**src/rtl/data_bus_arbiter_pkg.sv**
```systemverilog
// Shared types and constants for the two-master data-memory arbiter.
// Imported by the top level and by its read watchdog.
package data_bus_arbiter_pkg;

    localparam int ADDR_W_DEF  = 32;
    localparam int DATA_W_DEF  = 32;
    localparam int BE_W_DEF    = 4;
    localparam int TIMEOUT_DEF = 255;

    typedef enum logic {
        ARB_IDLE      = 1'b0,
        ARB_READ_WAIT = 1'b1
    } arb_state_e;

    // A disabled watchdog (timeout 0) still gets a 1-bit counter so no zero-width vectors appear.
    function automatic int wd_cnt_width(input int timeout);
        return (timeout > 0) ? $clog2(timeout + 1) : 1;
    endfunction

endpackage

```
**src/rtl/data_arb_watchdog.sv**
```systemverilog
// Read watchdog: counts READ_WAIT cycles without rvalid.
// It flags expiry when the last allowed cycle is reached.
module data_arb_watchdog
    import data_bus_arbiter_pkg::*;
#(
    parameter int TIMEOUT_CYC = TIMEOUT_DEF
) (
    input  logic clk,
    input  logic rst_n,
    input  logic clear,
    input  logic run,
    output logic expire
);

    localparam int CNT_W = wd_cnt_width(TIMEOUT_CYC);
    localparam logic [CNT_W-1:0] LAST = CNT_W'((TIMEOUT_CYC > 0) ? TIMEOUT_CYC - 1 : 0);
    localparam logic [CNT_W-1:0] MAX  = '1;

    logic [CNT_W-1:0] wd_cnt;

    // The counter saturates instead of wrapping, so a stalled read can never re-arm the compare.
    always_ff @(posedge clk or negedge rst_n) begin
        if (!rst_n) begin
            wd_cnt <= '0;
        end else if (clear) begin
            wd_cnt <= '0;
        end else if (run && (wd_cnt != MAX)) begin
            wd_cnt <= wd_cnt + CNT_W'(1);
        end
    end

    assign expire = (TIMEOUT_CYC != 0) && run && (wd_cnt == LAST);

endmodule

```
**src/rtl/data_bus_arbiter.sv**
```systemverilog
// Round-robin arbiter sharing one data-memory port between the core MEM stage (m0)
// and a debug/DMA master (m1), with a single outstanding read and a read watchdog.
module data_bus_arbiter
    import data_bus_arbiter_pkg::*;
#(
    parameter int ADDR_W      = ADDR_W_DEF,
    parameter int DATA_W      = DATA_W_DEF,
    parameter int BE_W        = BE_W_DEF,
    parameter int TIMEOUT_CYC = TIMEOUT_DEF
) (
    input  logic              clk,
    input  logic              rst_n,

    input  logic              m0_req_i,
    input  logic              m0_wr_i,
    input  logic [ADDR_W-1:0] m0_addr_i,
    input  logic [DATA_W-1:0] m0_wdata_i,
    input  logic [BE_W-1:0]   m0_be_i,
    output logic              m0_gnt_o,
    output logic              m0_rvalid_o,
    output logic [DATA_W-1:0] m0_rdata_o,

    input  logic              m1_req_i,
    input  logic              m1_wr_i,
    input  logic [ADDR_W-1:0] m1_addr_i,
    input  logic [DATA_W-1:0] m1_wdata_i,
    input  logic [BE_W-1:0]   m1_be_i,
    output logic              m1_gnt_o,
    output logic              m1_rvalid_o,
    output logic [DATA_W-1:0] m1_rdata_o,

    output logic              s_req_o,
    output logic              s_wr_o,
    output logic [ADDR_W-1:0] s_addr_o,
    output logic [DATA_W-1:0] s_wdata_o,
    output logic [BE_W-1:0]   s_be_o,
    input  logic              s_gnt_i,
    input  logic              s_rvalid_i,
    input  logic [DATA_W-1:0] s_rdata_i,

    output logic              timeout_o
);

    arb_state_e state, next_state;
    logic       rr_ptr;
    logic       lock;
    logic       lock_sel;
    logic       owner;
    logic       sel;
    logic       handshake;
    logic       abort;

    // A stalled request keeps its master selected so memory never sees the request change under it.
    always_comb begin
        sel = rr_ptr;
        if (lock) begin
            sel = lock_sel;
        end else if (m0_req_i && !m1_req_i) begin
            sel = 1'b0;
        end else if (m1_req_i && !m0_req_i) begin
            sel = 1'b1;
        end
    end

    assign s_wr_o    = sel ? m1_wr_i    : m0_wr_i;
    assign s_addr_o  = sel ? m1_addr_i  : m0_addr_i;
    assign s_wdata_o = sel ? m1_wdata_i : m0_wdata_i;
    assign s_be_o    = sel ? m1_be_i    : m0_be_i;

    assign handshake = s_req_o & s_gnt_i;

    data_arb_watchdog #(
        .TIMEOUT_CYC (TIMEOUT_CYC)
    ) u_watchdog (
        .clk    (clk),
        .rst_n  (rst_n),
        .clear  (handshake),
        .run    ((state == ARB_READ_WAIT) && !s_rvalid_i),
        .expire (abort)
    );

    always_ff @(posedge clk or negedge rst_n) begin
        if (!rst_n) begin
            state <= ARB_IDLE;
        end else begin
            state <= next_state;
        end
    end

    always_comb begin
        next_state = state;
        case (state)
            ARB_IDLE: begin
                if (handshake && !s_wr_o) begin
                    next_state = ARB_READ_WAIT;
                end
            end
            ARB_READ_WAIT: begin
                if (s_rvalid_i || abort) begin
                    next_state = ARB_IDLE;
                end
            end
            default: next_state = ARB_IDLE;
        endcase
    end

    // A watchdog abort returns zero data; otherwise the memory data is passed to both masters.
    always_comb begin
        s_req_o     = 1'b0;
        m0_gnt_o    = 1'b0;
        m1_gnt_o    = 1'b0;
        m0_rvalid_o = 1'b0;
        m1_rvalid_o = 1'b0;
        m0_rdata_o  = abort ? '0 : s_rdata_i;
        m1_rdata_o  = abort ? '0 : s_rdata_i;
        case (state)
            ARB_IDLE: begin
                s_req_o  = sel ? m1_req_i : m0_req_i;
                m0_gnt_o = s_gnt_i & s_req_o & !sel;
                m1_gnt_o = s_gnt_i & s_req_o & sel;
            end
            ARB_READ_WAIT: begin
                m0_rvalid_o = (s_rvalid_i | abort) & !owner;
                m1_rvalid_o = (s_rvalid_i | abort) & owner;
            end
            default: ;
        endcase
    end

    always_ff @(posedge clk or negedge rst_n) begin
        if (!rst_n) begin
            rr_ptr    <= 1'b0;
            lock      <= 1'b0;
            lock_sel  <= 1'b0;
            owner     <= 1'b0;
            timeout_o <= 1'b0;
        end else begin
            timeout_o <= abort;
            if (handshake) begin
                rr_ptr <= ~sel;
                lock   <= 1'b0;
                if (!s_wr_o) begin
                    owner <= sel;
                end
            end else if (s_req_o) begin
                lock     <= 1'b1;
                lock_sel <= sel;
            end
        end
    end

endmodule
```
**config.mk**
```make
export PLATFORM = asap7
export DESIGN_NAME = data_bus_arbiter
export DESIGN_NICKNAME = d
export VERILOG_FILES = /design/src/rtl/data_bus_arbiter_pkg.sv /design/src/rtl/data_arb_watchdog.sv /design/src/rtl/data_bus_arbiter.sv
export SDC_FILE = /design/constraint.sdc
export NUM_CORES = 1
export LEC_CHECK = 0
export BUFFER_PORTS_ARGS = -buffer_cell BUFx2_ASAP7_75t_R
export CORE_MARGIN = 1
export CORE_UTILIZATION = 31
export CORNER = WC
export DETAILED_ROUTE_END_ITERATION = 8
export PLACE_DENSITY = 0.72
export SYNTH_ARGS = -nofsm -noshare
export SYNTH_HDL_FRONTEND = slang
export SYNTH_SLANG_ARGS = --single-unit
```
**constraint.sdc**
```tcl
# times in ps, capacitances in fF
create_clock -name clk -period 630 [get_ports clk]
set_input_delay 31.5 -clock clk [delete_from_list [all_inputs] [get_ports clk]]
set_output_delay 31.5 -clock clk [all_outputs]
set_load 0.5 [all_outputs]
```
Word level (Yosys, flattened, before mapping)
Index checks and enable logic that the tools add are counted.
{"block": "word_totals", "reg_bits": 14, "input_bits": 176, "out_inout_bits": 139, "word_cells": 59}
{"block": "classes", "n_addsub": 1, "eq_ne": 2, "n_mux": 21, "bitwise": 11, "n_reduce_logical": 17}
{"operator": "$mux 32", "n": 3}
{"operator": "$mux 8", "n": 2}
{"operator": "$mux 1", "n": 14}
{"operator": "$add 8x1->8 const B", "n": 1}
{"operator": "$eq 8x8->1 const B", "n": 1}
{"operator": "$ne 8x8->1 const B", "n": 1}
{"operator": "$and 1x1->1", "n": 6}
{"operator": "$logic_and 1x1->1", "n": 6}
{"operator": "$logic_not 1->1", "n": 6}
{"operator": "$mux 4", "n": 1}
{"operator": "$not 1->1", "n": 4}
{"operator": "$reduce_and 2->1", "n": 2}
{"operator": "$reduce_bool 2->1", "n": 2}
{"operator": "$pmux 1 s2", "n": 1}
{"operator": "$logic_or 1x1->1", "n": 1}
{"operator": "$or 1x1->1", "n": 1}

Logic depth before layout (Yosys ltp)
Gate-level depths: netlist (run 1).
{"block": "depth", "word_depth": 11, "ltp_mapped": 7, "ltp_nobuf": 4}

Cells and area by module
A second synthesis (run 1) with hierarchy kept.
{"block": "unflattened", "cells_unflattened": 343, "area_unflattened_um2": 37.062}
{"module": "data_bus_arbiter", "n_inst": 1, "cells_each": 298, "area_per_inst_um2": 30.618, "seq_area_each_um2": 2.274}
{"module": "data_arb_watchdog", "n_inst": 1, "cells_each": 45, "area_per_inst_um2": 6.444, "seq_area_each_um2": 3.033}

Worst setup path before layout (run 1)
Ideal clock, no wire load.
{"block": "synth_path", "path_kind": "flip-flop to output port", "start": "register u_watchdog.wd_cnt[4]", "end": "output m1_rdata_o[10]", "arrival_time_ps": 429.0, "required_time_ps": 598.5, "setup_slack_ps": 169.5, "path_stages_with_launch": 7, "n_path_buf": 2, "path_cell_list": "DFFASRHQNx1 > OR4x1 > OR3x1 > OR3x2 > BUFx6f > AND2x4 > BUFx2"}
{"block": "synth_via", "elab_chain_len": 3}
{"element": "start, declared", "line_no": "data_arb_watchdog.sv:19", "rtl": "logic [CNT_W-1:0] wd_cnt;"}
{"element": "start signal, assigned", "line_no": "data_arb_watchdog.sv:28", "rtl": "wd_cnt <= wd_cnt + CNT_W'(1);"}
{"element": "$eq 8x8->1", "line_no": "data_arb_watchdog.sv:32", "rtl": "assign expire = (TIMEOUT_CYC != 0) && run && (wd_cnt == LAST);"}
{"element": "$logic_and 1x1->1", "line_no": "data_arb_watchdog.sv:32"}
{"element": "$mux 32"}
{"element": "end, declared", "line_no": "data_bus_arbiter.sv:30", "rtl": "output logic [DATA_W-1:0] m1_rdata_o,"}
No other way between the ends.

Worst setup path in the final report (run 1)
{"block": "layout_path", "start": "register u_watchdog.wd_cnt[4]", "end": "output m1_rdata_o[21]"}
{"block": "layout_via", "elab_chain_len": 3}
{"element": "$eq 8x8->1", "line_no": "data_arb_watchdog.sv:32"}
{"element": "$logic_and 1x1->1", "line_no": "data_arb_watchdog.sv:32"}
{"element": "$mux 32", "line_no": "data_bus_arbiter.sv:115", "rtl": "m1_rdata_o = abort ? '0 : s_rdata_i;"}
No other way between the ends.

==> summary.txt, run 1 <==
Layout
  – Fill count: 625
  – Inserted Diodes: 0
  – Non-Filler Instances: 681
  – Nets: 780
  – Register Area: 5.31 µm²
  – Area of the multi-input gates: 24.6 µm²
  – Share of post-route cells with drive strength above 1: 73.8%
  – Area Overhead vs Synth: 61.0%

Synth
  – Post-synth top area cell: OA21x2
  – Main synth FF type: DFFASRHQNx1
  – Mapped Area: around 36 µm²
  – #FFs+latches synth: 14
  – Synth top area cells: OA21x2, AO21x1, DFFASRHQNx1
  – Syn Area/Cell: 0.108 µm²
  – Yosys warnings: 1
  – Post-synthesis sequential area ratio: approximately 15%
  – Post-Syn Instances: approximately 330
  – Share of the synthesized area in the top cell type: 20.3%
  – Most frequent cells after synthesis: AO21x1, OA21x2, BUFx2, AND2x4, DFFASRHQNx1
  – Post-synth ARST share: 100%
  – Synth unique cells: 29

Setup path
  – Crit-path max FO: 18
  – Worst path cell trace: OR4x1 > OR3x1 > OR3x2 > BUFx6f > AND2x4 > BUFx2
  – Crit Path Class: flip-flop to primary output
  – CP Capture Type: primary output
  – Delay-heaviest family, CP: simple AND/OR/NAND/NOR gates
  – Reg-to-Reg End: state$_DFF_PN0_
  – Crit path arrival time: 569 ps
  – CP max-delay cell: DFFASRHQNx1
  – Reg2Reg Setup Slack: 198 ps
  – R2R cell count: 5
  – Buf+Inv Stages, Crit Path: 2
  – Critical Path RT: 599 ps
  – Worst r2r src: lock$_DFFE_PN0P_
  – Crit path launch type: flip-flop
  – Largest stage delay, worst path: 127 ps

CTS
  – CTS tree: done
  – Worst-path clk slew: 28 ps
  – CTS root buffer: BUFx4
  – Max Root-Sink Buffers: 2
  – Clock Sinks: 14
  – Hold Buf Count CTS: 2
  – Clock latency on the worst-skew pair: 71 ps
  – Post-CTS Resized: 0
  – Postcts setup bufs: 0
  – H-tree depth: 1
  – Num CTS Buffers: 3

STA
  – Minimum clock period: 600 ps
  – Highest Clock Rate: around 1.7 GHz
  – Final period utilization: 95.3%
  – Final hold violations: 0
  – Final worst setup slack: 29.6 ps
  – Fin Setup TNS: 0 ps
  – Final setup vio count: 0
  – Slew margin rel.: 33.3%
  – Max Slew Vio Count: 0
  – Slew @ Worst Pin: 214 ps
  – Clk_skew: 3.20 ps
  – Unrepaired setup endpoints after global routing: no

Placed design
  – Placed cells: 675
  – Dpl ws: 115 ps
  – DP HPWL: 1.28 mm
  – IO Port Bufs: 314
  – Final RePlAce weighted congestion: 0.581

Floorplanning
  – Rows: 39
  – I/O pin count: between 300 and 400
  – Starting density of the core: 31.7%
  – Die area: roughly 160 µm²
  – Die X: 12.7 µm
  – Chip Height: approximately 13 µm
  – Core region area: 113 µm²

Run
  – Max_cap viols: 0

Route
  – Wirelength per Cell: 2.17 µm
  – Vias: 4,441
  – WL final: 1.48 mm
  – Drt pass-1 iters: 3
  – Routed Antenna Nets: 0
  – Via/cell ratio: 6.52
  – DRC: 0
  – First DRT Iteration DRCs: approximately 110

Min path
  – Hold path endpoint: state$_DFF_PN0_
  – Hold depth: 3
  – Hold wc startpoint: m1_wr_i
  – Hold Crit Class: input port to flip-flop

Power
  – Tot Pwr: 0.000315 W
  – VDD IR-drop max: 2.79 mV
  – Static Leak: 698 nW
  – Power Dens Cells: 5470 nW/µm²

Global routing
  – GRT Total Usage: 10.1%
  – Vias in the first global route: 4,233
  – First-pass GRT wire length: 2.14 mm
  – Total gr overflow: 0
  – Pin count of the biggest net entering global routing: 73

Run status
  – Status: finished, final reports clean
-- logic make-up (layout without fill, tap and decap cells) --
kind of cell,Yosys count,in the layout,share of synthesized area [%]
simple gates,72,72,23.3
other cells,1,14,0.122
compound gates,163,163,45.5
buf+inv,81,340,16.2
flops,14,14,14.9
-- stage by stage --
step	utilization (%)	hold WS (ps)	cell area (µm²)
after global routing	51.1	5.16	57.5
after floorplan	-	3.25	36.3
after CTS	51.1	4.94	57.5
after detailed placement	50.5	49.6	56.9
after global placement	50.5	48.8	56.9
final	51.1	4.37	57.5
-- how the worst max path moves through the flow --
stage / from / end / slack (ps) / cells after the start
5_1_grt: u_watchdog.wd_cnt[4]$_DFFE_PN0P_ / m1_rdata_o[21] / 19 / 6
4_1_cts: u_watchdog.wd_cnt[4]$_DFFE_PN0P_ / m0_rdata_o[5] / 33 / 6
2_1_floorplan: u_watchdog.wd_cnt[4]$_DFFE_PN0P_ / m1_rdata_o[10] / 170 / 6
3_3_place_gp: u_watchdog.wd_cnt[4]$_DFFE_PN0P_ / m1_rdata_o[21] / 122 / 6
6_report: u_watchdog.wd_cnt[4]$_DFFE_PN0P_ / m1_rdata_o[21] / 30 / 6
3_5_place_dp: u_watchdog.wd_cnt[4]$_DFFE_PN0P_ / m0_rdata_o[5] / 115 / 6
-- worst reg2reg max path, stage delays in order, from the launching register on --
cell and delay [ps]:
DFFASRHQNx1 131, NOR2x1 45, BUFx5 88, OR2x2 67
OA211x2 38, AO32x1 36
-- state kept, by name, indices dropped and copies added (netlist names) --
register and flops:
state 1, timeout_o 1, owner 1, u_watchdog.wd_cnt 8, lock 1, lock_sel 1
rr_ptr 1
-- cells in the final DEF (no fill, tap or decap), drive strengths merged --
cell type,instances
NOR3,2
AO32,3
DFFASRHQN,14
NAND2,10
OA21,71
NAND3,1
OR4,2
AND3,10
OA31,1
OR2,2
AO221,1
INV,13
OAI21,6
OR3,5
NOR2,5
AO21,71
BUF,327
AND2,35
AOI211,1
AO211,1
OA211,6
OAI22,1
AOI22,1
TIEHI,14
-- area by class of cell --
cell class	instances	share of cell area [%]
repair buffers	323	41.2
clock buffers	4	0.837
multi-input cells	235	42.7
inverters	13	0.989
flip-flops and latches	14	9.23
tie cells	14	1.06
well taps	78	3.95
-- metal layers --
layer	wire length, µm	vias up	share of wire, %	GRT usage, %
M1	-	1644	-	-
M2	466	2134	31	20.2
M3	620	446	42	18.5
M4	210	217	14	4.98
M5	183	0	12	6.33
M6	0	0	0	0
M7	0	-	0	0
-- power breakdown --
part / switching, W / internal, W
clock: 0.00000701 / 0.0000109
combinational: 0.000111 / 0.000154
sequential: 0.00000811 / 0.0000227
total: 0.000127 / 0.000187
Power figures use the tool's default switching activity.
==> inputs of run 2 (changes only) <==
--- a/config.mk
+++ b/config.mk
@@ -10,7 +10,7 @@
 export CORE_UTILIZATION = 31
 export CORNER = WC
 export DETAILED_ROUTE_END_ITERATION = 8
-export PLACE_DENSITY = 0.72
+export PLACE_DENSITY_LB_ADDON = 0.3
 export SYNTH_ARGS = -nofsm -noshare
 export SYNTH_HDL_FRONTEND = slang
 export SYNTH_SLANG_ARGS = --single-unit
==> run 2 against run 1 <==
Effect of this change: core utilization about the same; sequential cell count unchanged; count of clock-buffer cells in the layout unchanged; final cell count down 0.15%; sequential share of layout area about the same; critical path type unchanged; critical endpoint is now m1_rdata_o[12]; largest cell class unchanged.
==> summary.txt, run 2 (synthesis gave the netlist of run 1 again) <==
Setup path
  – Critical Path Start: u_watchdog.wd_cnt[4]$_DFFE_PN0P_
  – Crit path launch type: flip-flop
  – Largest stage delay, worst path: 125 ps (about the same)
  – Worst r2r src: lock$_DFFE_PN0P_
  – CP Capture Type: primary output
  – Critical Path RT: 599 ps (about the same)
  – Crit Path Class: flip-flop to primary output
  – Buf+Inv Stages, Crit Path: 2 (unchanged)
  – Crit path arrival time: 547 ps (-22 ps)
  – Worst path cell trace: OR4x1 > OR3x1 > OR3x2 > BUFx6f > AND2x4 > BUFx2
  – Delay-heaviest family, CP: simple AND/OR/NAND/NOR gates
  – CP max-delay cell: DFFASRHQNx1
  – Crit-path max FO: 33 (+15)

Placed design
  – DP HPWL: 1.23 mm (-4.4%)
  – Placed cells: 674 (-0.15%)
  – Final RePlAce weighted congestion: 0.571 (-1.7%)
  – IO Port Bufs: 314 (unchanged)

Floorplanning
  – Chip Height: 12.7 µm (unchanged)
  – Rows: 39 (unchanged)
  – Die X: 12.7 µm (unchanged)
  – Die area: 162 µm² (unchanged)
  – Core region area: 113 µm² (unchanged)
  – Starting density of the core: 31.7% (unchanged)
  – I/O pin count: 315 (unchanged)

Route
  – M3 wire length: 573 µm (-7.6%)
  – WL final: 1.43 mm (-3.2%)
  – Post-route M2 wirelength: 446 µm (-4.3%)
  – Via/cell ratio: 6.42 (-1.6%)
  – Wirelength per Cell: 2.11 µm (-3.1%)
  – Routed Antenna Nets: 0 (unchanged)
  – Drt pass-1 iters: 3 (unchanged)
  – First DRT Iteration DRCs: 51 (-55%)
  – Vias: 4,363 (-1.8%)
  – DRC: 0 (unchanged)
  – M4 WL: 205 µm (-2.4%)

Global routing
  – Vias in the first global route: 4,086 (-3.5%)
  – GRT Total Usage: 9.83% (-0.27 points)
  – Pin count of the biggest net entering global routing: 73 (unchanged)
  – Total gr overflow: 0 (unchanged)
  – First-pass GRT wire length: 2.09 mm (-2.3%)

CTS
  – Max Root-Sink Buffers: 2 (unchanged)
  – Worst-path clk slew: 28 ps (about the same)
  – Post-CTS Resized: 0 (unchanged)
  – Num CTS Buffers: 3 (unchanged)
  – H-tree depth: 1 (unchanged)
  – CTS tree: done
  – Clock latency on the worst-skew pair: 71 ps (about the same)
  – CTS root buffer: BUFx4
  – Clock Sinks: 14 (unchanged)

Layout
  – Non-Filler Instances: 680 (-0.15%)
  – Fill count: 630 (+0.80%)
  – Final core occ: 51.1% (about the same)
  – Nets: 779 (-0.13%)
  – Commonest cells after routing, fill and taps aside: BUFx2, AO21x1, OA21x2
  – Commonest non-fill, non-tap cell in the layout: BUFx2
  – Inserted Diodes: 0 (unchanged)
  – Area Overhead vs Synth: 60.9% (about the same)
  – Share of post-route cells with drive strength above 1: 73.8% (about the same)
  – Biggest register: u_watchdog.wd_cnt
  – Max reg flops: 8 (unchanged)

STA
  – Unrepaired setup endpoints after global routing: no
  – Max Slew Vio Count: 0 (unchanged)
  – Final hold violations: 0 (unchanged)
  – Fin Setup TNS: 0 ps (unchanged)
  – Highest Clock Rate: 1.73 GHz (+3.8%)
  – Slew margin rel.: 21.8% (-11 points)
  – Clk_skew: 2.91 ps (-0.287 ps)
  – Minimum clock period: 579 ps (-21.8 ps)
  – Final period utilization: 91.8% (-3.5 points)
  – Slew @ Worst Pin: 250 ps (+36.5 ps)
  – Final setup vio count: 0 (unchanged)
  – Final hold slack: 7.96 ps (+3.59 ps)

Min path
  – Hold Crit Class: input port to flip-flop
  – Hold wc startpoint: m1_wr_i

Power
  – VDD IR-drop max: 3.15 mV (+13%)
  – Static Leak: 697 nW (-0.12%)
  – Power Dens Cells: 5440 nW/µm² (-0.60%)

Run
  – Max_cap viols: 0 (unchanged)

Run status
  – Status: finished, final reports clean
==> run 2: cell count changes in the layout (fill, tap and decap cells not counted) <==
cell,previous run,this run
BUFx2,319,317
BUFx5,1,2
==> run 2: routing by layer <==
layer / vias up / part of all wire [%] / global-route usage, %
M2: 2044 / 31 / 19.5
M6: 0 / 0 / 0
M3: 439 / 40 / 17.1
M7: - / 0 / 0
M4: 238 / 14 / 4.91
M5: 0 / 14 / 7.51
M1: 1642 / - / -
==> run 2: power by group <==
group          internal, W  switching [W]  total (W)
sequential       0.0000227     0.00000825  0.0000310
clock            0.0000108     0.00000687  0.0000177
combinational     0.000155       0.000108   0.000264
==> run 2: tightest hold or removal path, stage by stage <==
cell     delay [ps]
BUFx2            24
OAI21x1          16
AO32x1           31
==> run 2: timing repair <==
item                                   in CTS  in global routing
hold buffers                                2                  0
setup buffers                               0                  0
endpoints found under the hold margin      14                  0
==> run 2: area by class of cell <==
class | count | area [µm²] | share of cell area, %
tie | 14 | 0.612 | 1.07
timing repair buffer | 322 | 23.7 | 41.2
sequential | 14 | 5.31 | 9.23
tap | 78 | 2.27 | 3.96
inverter | 13 | 0.569 | 0.989
multi-input combinational | 235 | 24.6 | 42.8
clock buffer | 4 | 0.481 | 0.837
==> run 2: final timing paths <==
kind / endpoint / slack, ps / depth (start not counted)
max: m1_rdata_o[12] / 51 / 6
min: state$_DFF_PN0_ / 8 / 3
max reg2reg: state$_DFF_PN0_ / 143 / 5
min reg2reg: u_watchdog.wd_cnt[7]$_DFFE_PN0P_ / 85 / 1
max in group asynchronous: rr_ptr$_DFFE_PN0P_ / 592 / 3
min in group asynchronous: u_watchdog.wd_cnt[1]$_DFFE_PN0P_ / 10 / 3
==> run 2: stage by stage <==
stage | cell area, µm² | power [W] | setup WS, ps
final | 57.5 | 0.000312 | 51.4
after global routing | 57.5 | 0.000330 | 45.9
after CTS | 57.5 | 0.000315 | 59.3
after detailed placement | 56.9 | 0.000297 | 140
after global placement | 56.9 | 0.000296 | 144
after floorplan | 36.3 | 0.000208 | 170
==> inputs of run 3 (changes only) <==
--- a/config.mk
+++ b/config.mk
@@ -6,11 +6,11 @@
 export NUM_CORES = 1
 export LEC_CHECK = 0
 export BUFFER_PORTS_ARGS = -buffer_cell BUFx2_ASAP7_75t_R
-export CORE_MARGIN = 1
+export CORE_MARGIN = 0.75
 export CORE_UTILIZATION = 31
 export CORNER = WC
 export DETAILED_ROUTE_END_ITERATION = 8
-export PLACE_DENSITY_LB_ADDON = 0.3
+export PLACE_DENSITY = 0.69
 export SYNTH_ARGS = -nofsm -noshare
 export SYNTH_HDL_FRONTEND = slang
 export SYNTH_SLANG_ARGS = --single-unit
==> run 3 against run 2 <==
Effect of this change: non-clock buffer count down 1; sequential power about the same; routed wire length down 8.1%; core utilization down 0.078 points; worst hold slack worse by 2.7 ps; global-route usage up 0.11 points; clock power about the same; first-iteration DRC count up 31%; clock skew up 0.086 ps; worst setup slack worse by 14 ps; count of clock-buffer cells in the layout unchanged; critical path type unchanged; critical endpoint is now m0_rdata_o[22].
==> summary.txt, run 3 (synthesis gave the netlist of run 1 again) <==
Run status
  – Status: finished, final reports clean

STA
  – Max Slew Vio Count: 0 (unchanged)
  – Final setup vio count: 0 (unchanged)
  – Slew @ Worst Pin: 253 ps (+3.13 ps)
  – Minimum clock period: 592 ps (+13.5 ps)
  – Fin Setup TNS: 0 ps (unchanged)
  – Final period utilization: 94.0% (+2.1 points)
  – Highest Clock Rate: 1.69 GHz (-2.3%)
  – Slew margin rel.: 20.9% (-0.98 points)
  – Final hold slack: 5.22 ps (-2.74 ps)
  – Clk_skew: 3.00 ps (+0.0864 ps)
  – Unrepaired setup endpoints after global routing: no
  – Final hold violations: 0 (unchanged)

Setup path
  – Delay-heaviest family, CP: simple AND/OR/NAND/NOR gates
  – Cell repeated most along the worst path: BUFx2
  – Worst path cell trace: OR4x1 > OR3x1 > OR3x2 > BUFx2 > AND2x4 > BUFx2
  – Critical Path RT: 599 ps (about the same)
  – Crit path arrival time: 561 ps (+14 ps)
  – CP Capture Type: primary output
  – Crit Path Class: flip-flop to primary output
  – CP max-delay cell: DFFASRHQNx1
  – Crit path launch type: flip-flop
  – Crit-path max FO: 9 (-73%)
  – Buf+Inv Stages, Crit Path: 2 (unchanged)
  – Largest stage delay, worst path: 127 ps (+2 ps)

Route
  – M3 wire length: 534 µm (-6.8%)
  – DRC: 0 (unchanged)
  – Routed Antenna Nets: 0 (unchanged)
  – First DRT Iteration DRCs: 67 (+31%)
  – Wirelength per Cell: 1.94 µm (-8.0%)
  – Via/cell ratio: 6.38 (-0.50%)
  – M4 WL: 201 µm (-2.0%)
  – Drt pass-1 iters: 2 (-1)
  – Post-route M2 wirelength: 397 µm (-11%)
  – Vias: 4,335 (-0.64%)
  – WL final: 1.32 mm (-8.1%)

Power
  – P_int: 0.000187 W (-0.67%)
  – Tot Pwr: 0.000309 W (-1.1%)
  – Sw power: 0.000121 W (-1.7%)
  – Seq pwr share: 10.0% (about the same)
  – VDD IR-drop max: 2.85 mV (-9.7%)
  – Sw frac: 39.2% (-0.25 points)
  – Static Leak: 696 nW (about the same)
  – Power Dens Cells: 5390 nW/µm² (-0.92%)
  – Clk network pwr share: 5.7% (about the same)
  – Combinational Power Share: 84.3% (about the same)

Layout
  – Area Overhead vs Synth: 60.6%
  – Commonest non-fill, non-tap cell in the layout: BUFx2
  – Register Area: 5.31 µm² (unchanged)
  – Biggest register: u_watchdog.wd_cnt
  – Share of post-route cells with drive strength above 1: 73.7% (about the same)
  – Area of the multi-input gates: 24.6 µm² (unchanged)
  – Inserted Diodes: 0 (unchanged)
  – Fill count: 619 (-1.7%)
  – Non-Filler Instances: 679 (-0.15%)
  – Nets: 778 (-0.13%)
  – Max reg flops: 8 (unchanged)
  – Commonest cells after routing, fill and taps aside: BUFx2, AO21x1, OA21x2

Floorplanning
  – Core region area: 113 µm² (unchanged)
  – Die X: 12.2 µm (-3.9%)
  – Starting density of the core: 31.7% (unchanged)
  – Die area: 150 µm² (-7.7%)
  – I/O pin count: 315 (unchanged)
  – Chip Height: 12.2 µm (-3.9%)
  – Rows: 39 (unchanged)

Global routing
  – GRT Total Usage: 9.94% (+0.11 points)
  – GR Util M4: 4.12% (-0.79 points)
  – Vias in the first global route: 4,221 (+3.3%)
  – First-pass GRT wire length: 2.00 mm (-4.5%)
  – M3 usage in global routing: 17.5% (+0.41 points)
  – Pin count of the biggest net entering global routing: 73 (unchanged)
  – Gr busiest metal: M2
  – Total gr overflow: 0 (unchanged)
  – GR Layer Usage M2: 20.9% (+1.3 points)

Placed design
  – IO Port Bufs: 314 (unchanged)
  – Final RePlAce weighted congestion: 0.577 (+0.98%)
  – Placed cells: 673 (-0.15%)
  – DP HPWL: 1.12 mm (-8.8%)

CTS
  – Max Root-Sink Buffers: 2 (unchanged)
  – Post-CTS Resized: 0 (unchanged)
  – CTS tree: done
  – H-tree depth: 1 (unchanged)
  – Clock Sinks: 14 (unchanged)
  – Postcts setup bufs: 0 (unchanged)
  – Clock latency on the worst-skew pair: 71 ps (about the same)
  – Num CTS Buffers: 3 (unchanged)
  – Worst-path clk slew: 28 ps (about the same)
  – CTS root buffer: BUFx4

Run
  – Max_cap viols: 0 (unchanged)

Min path
  – Hold Crit Class: input port to flip-flop
-- run 3: cell types whose count changed in the layout (fill, tap and decap cells not counted) --
cell,before,now
BUFx3,2,1
-- run 3: final cells by class --
type	count	share of cell area, %
inverters	13	0.991
flip-flops and latches	14	9.25
repair buffers	321	41.1
well taps	78	3.96
tie cells	14	1.07
multi-input cells	235	42.8
clock buffers	4	0.838
-- run 3: power by group through the flow --
| stage | combinational [W] | sequential (W) | clock [W] |
|---|---|---|---|
| floorplan | 0.000181 | 0.0000261 | 0 |
| global placement | 0.000261 | 0.0000312 | 0 |
| detailed placement | 0.000262 | 0.0000312 | 0 |
| CTS | 0.000263 | 0.0000308 | 0.0000177 |
| global route | 0.000276 | 0.0000314 | 0.0000186 |
| finish | 0.000261 | 0.0000308 | 0.0000177 |
-- run 3: worst register-to-register path, stage by stage, from the launching register on --
cell and delay, ps:
DFFASRHQNx1 131, NOR2x1 45, BUFx3 126, OR2x2 80, OA211x2 39, AO32x1 36
-- run 3: final timing paths --
path / from / end / slack (ps) / cells after the start
setup / recovery: u_watchdog.wd_cnt[4]$_DFFE_PN0P_ / m0_rdata_o[22] / 38 / 6
hold / removal: m1_wr_i / state$_DFF_PN0_ / 5 / 3
setup reg to reg: lock$_DFFE_PN0P_ / state$_DFF_PN0_ / 147 / 5
hold reg to reg: u_watchdog.wd_cnt[7]$_DFFE_PN0P_ / u_watchdog.wd_cnt[7]$_DFFE_PN0P_ / 88 / 1
max in group asynchronous: rst_n / owner$_DFFE_PN0P_ / 590 / 3
min in group asynchronous: rst_n / u_watchdog.wd_cnt[2]$_DFFE_PN0P_ / 11 / 3
-- run 3: metrics by stage --
step / instance area, µm² / worst slack [ps] / util (%)
CTS: 57.4 / 39.1 / 51.0
finish: 57.4 / 37.9 / 51.0
detailed placement: 56.8 / 120 / 50.4
floorplan: 36.3 / 170 / -
global route: 57.4 / 24.6 / 51.0
global placement: 56.8 / 131 / 50.4
-- run 3: layer usage --
layer	up-vias	share of wire [%]
M5	0	14
M7	-	0
M1	1640	-
M6	0	0
M2	2035	30
M4	211	15
M3	449	41
-- run 3: what timing repair did --
item / 4_1_cts / 5_1_grt
endpoints found under the setup margin: 0 / 0
hold endpoints to repair: 14 / 0
hold buffers: 2 / 0
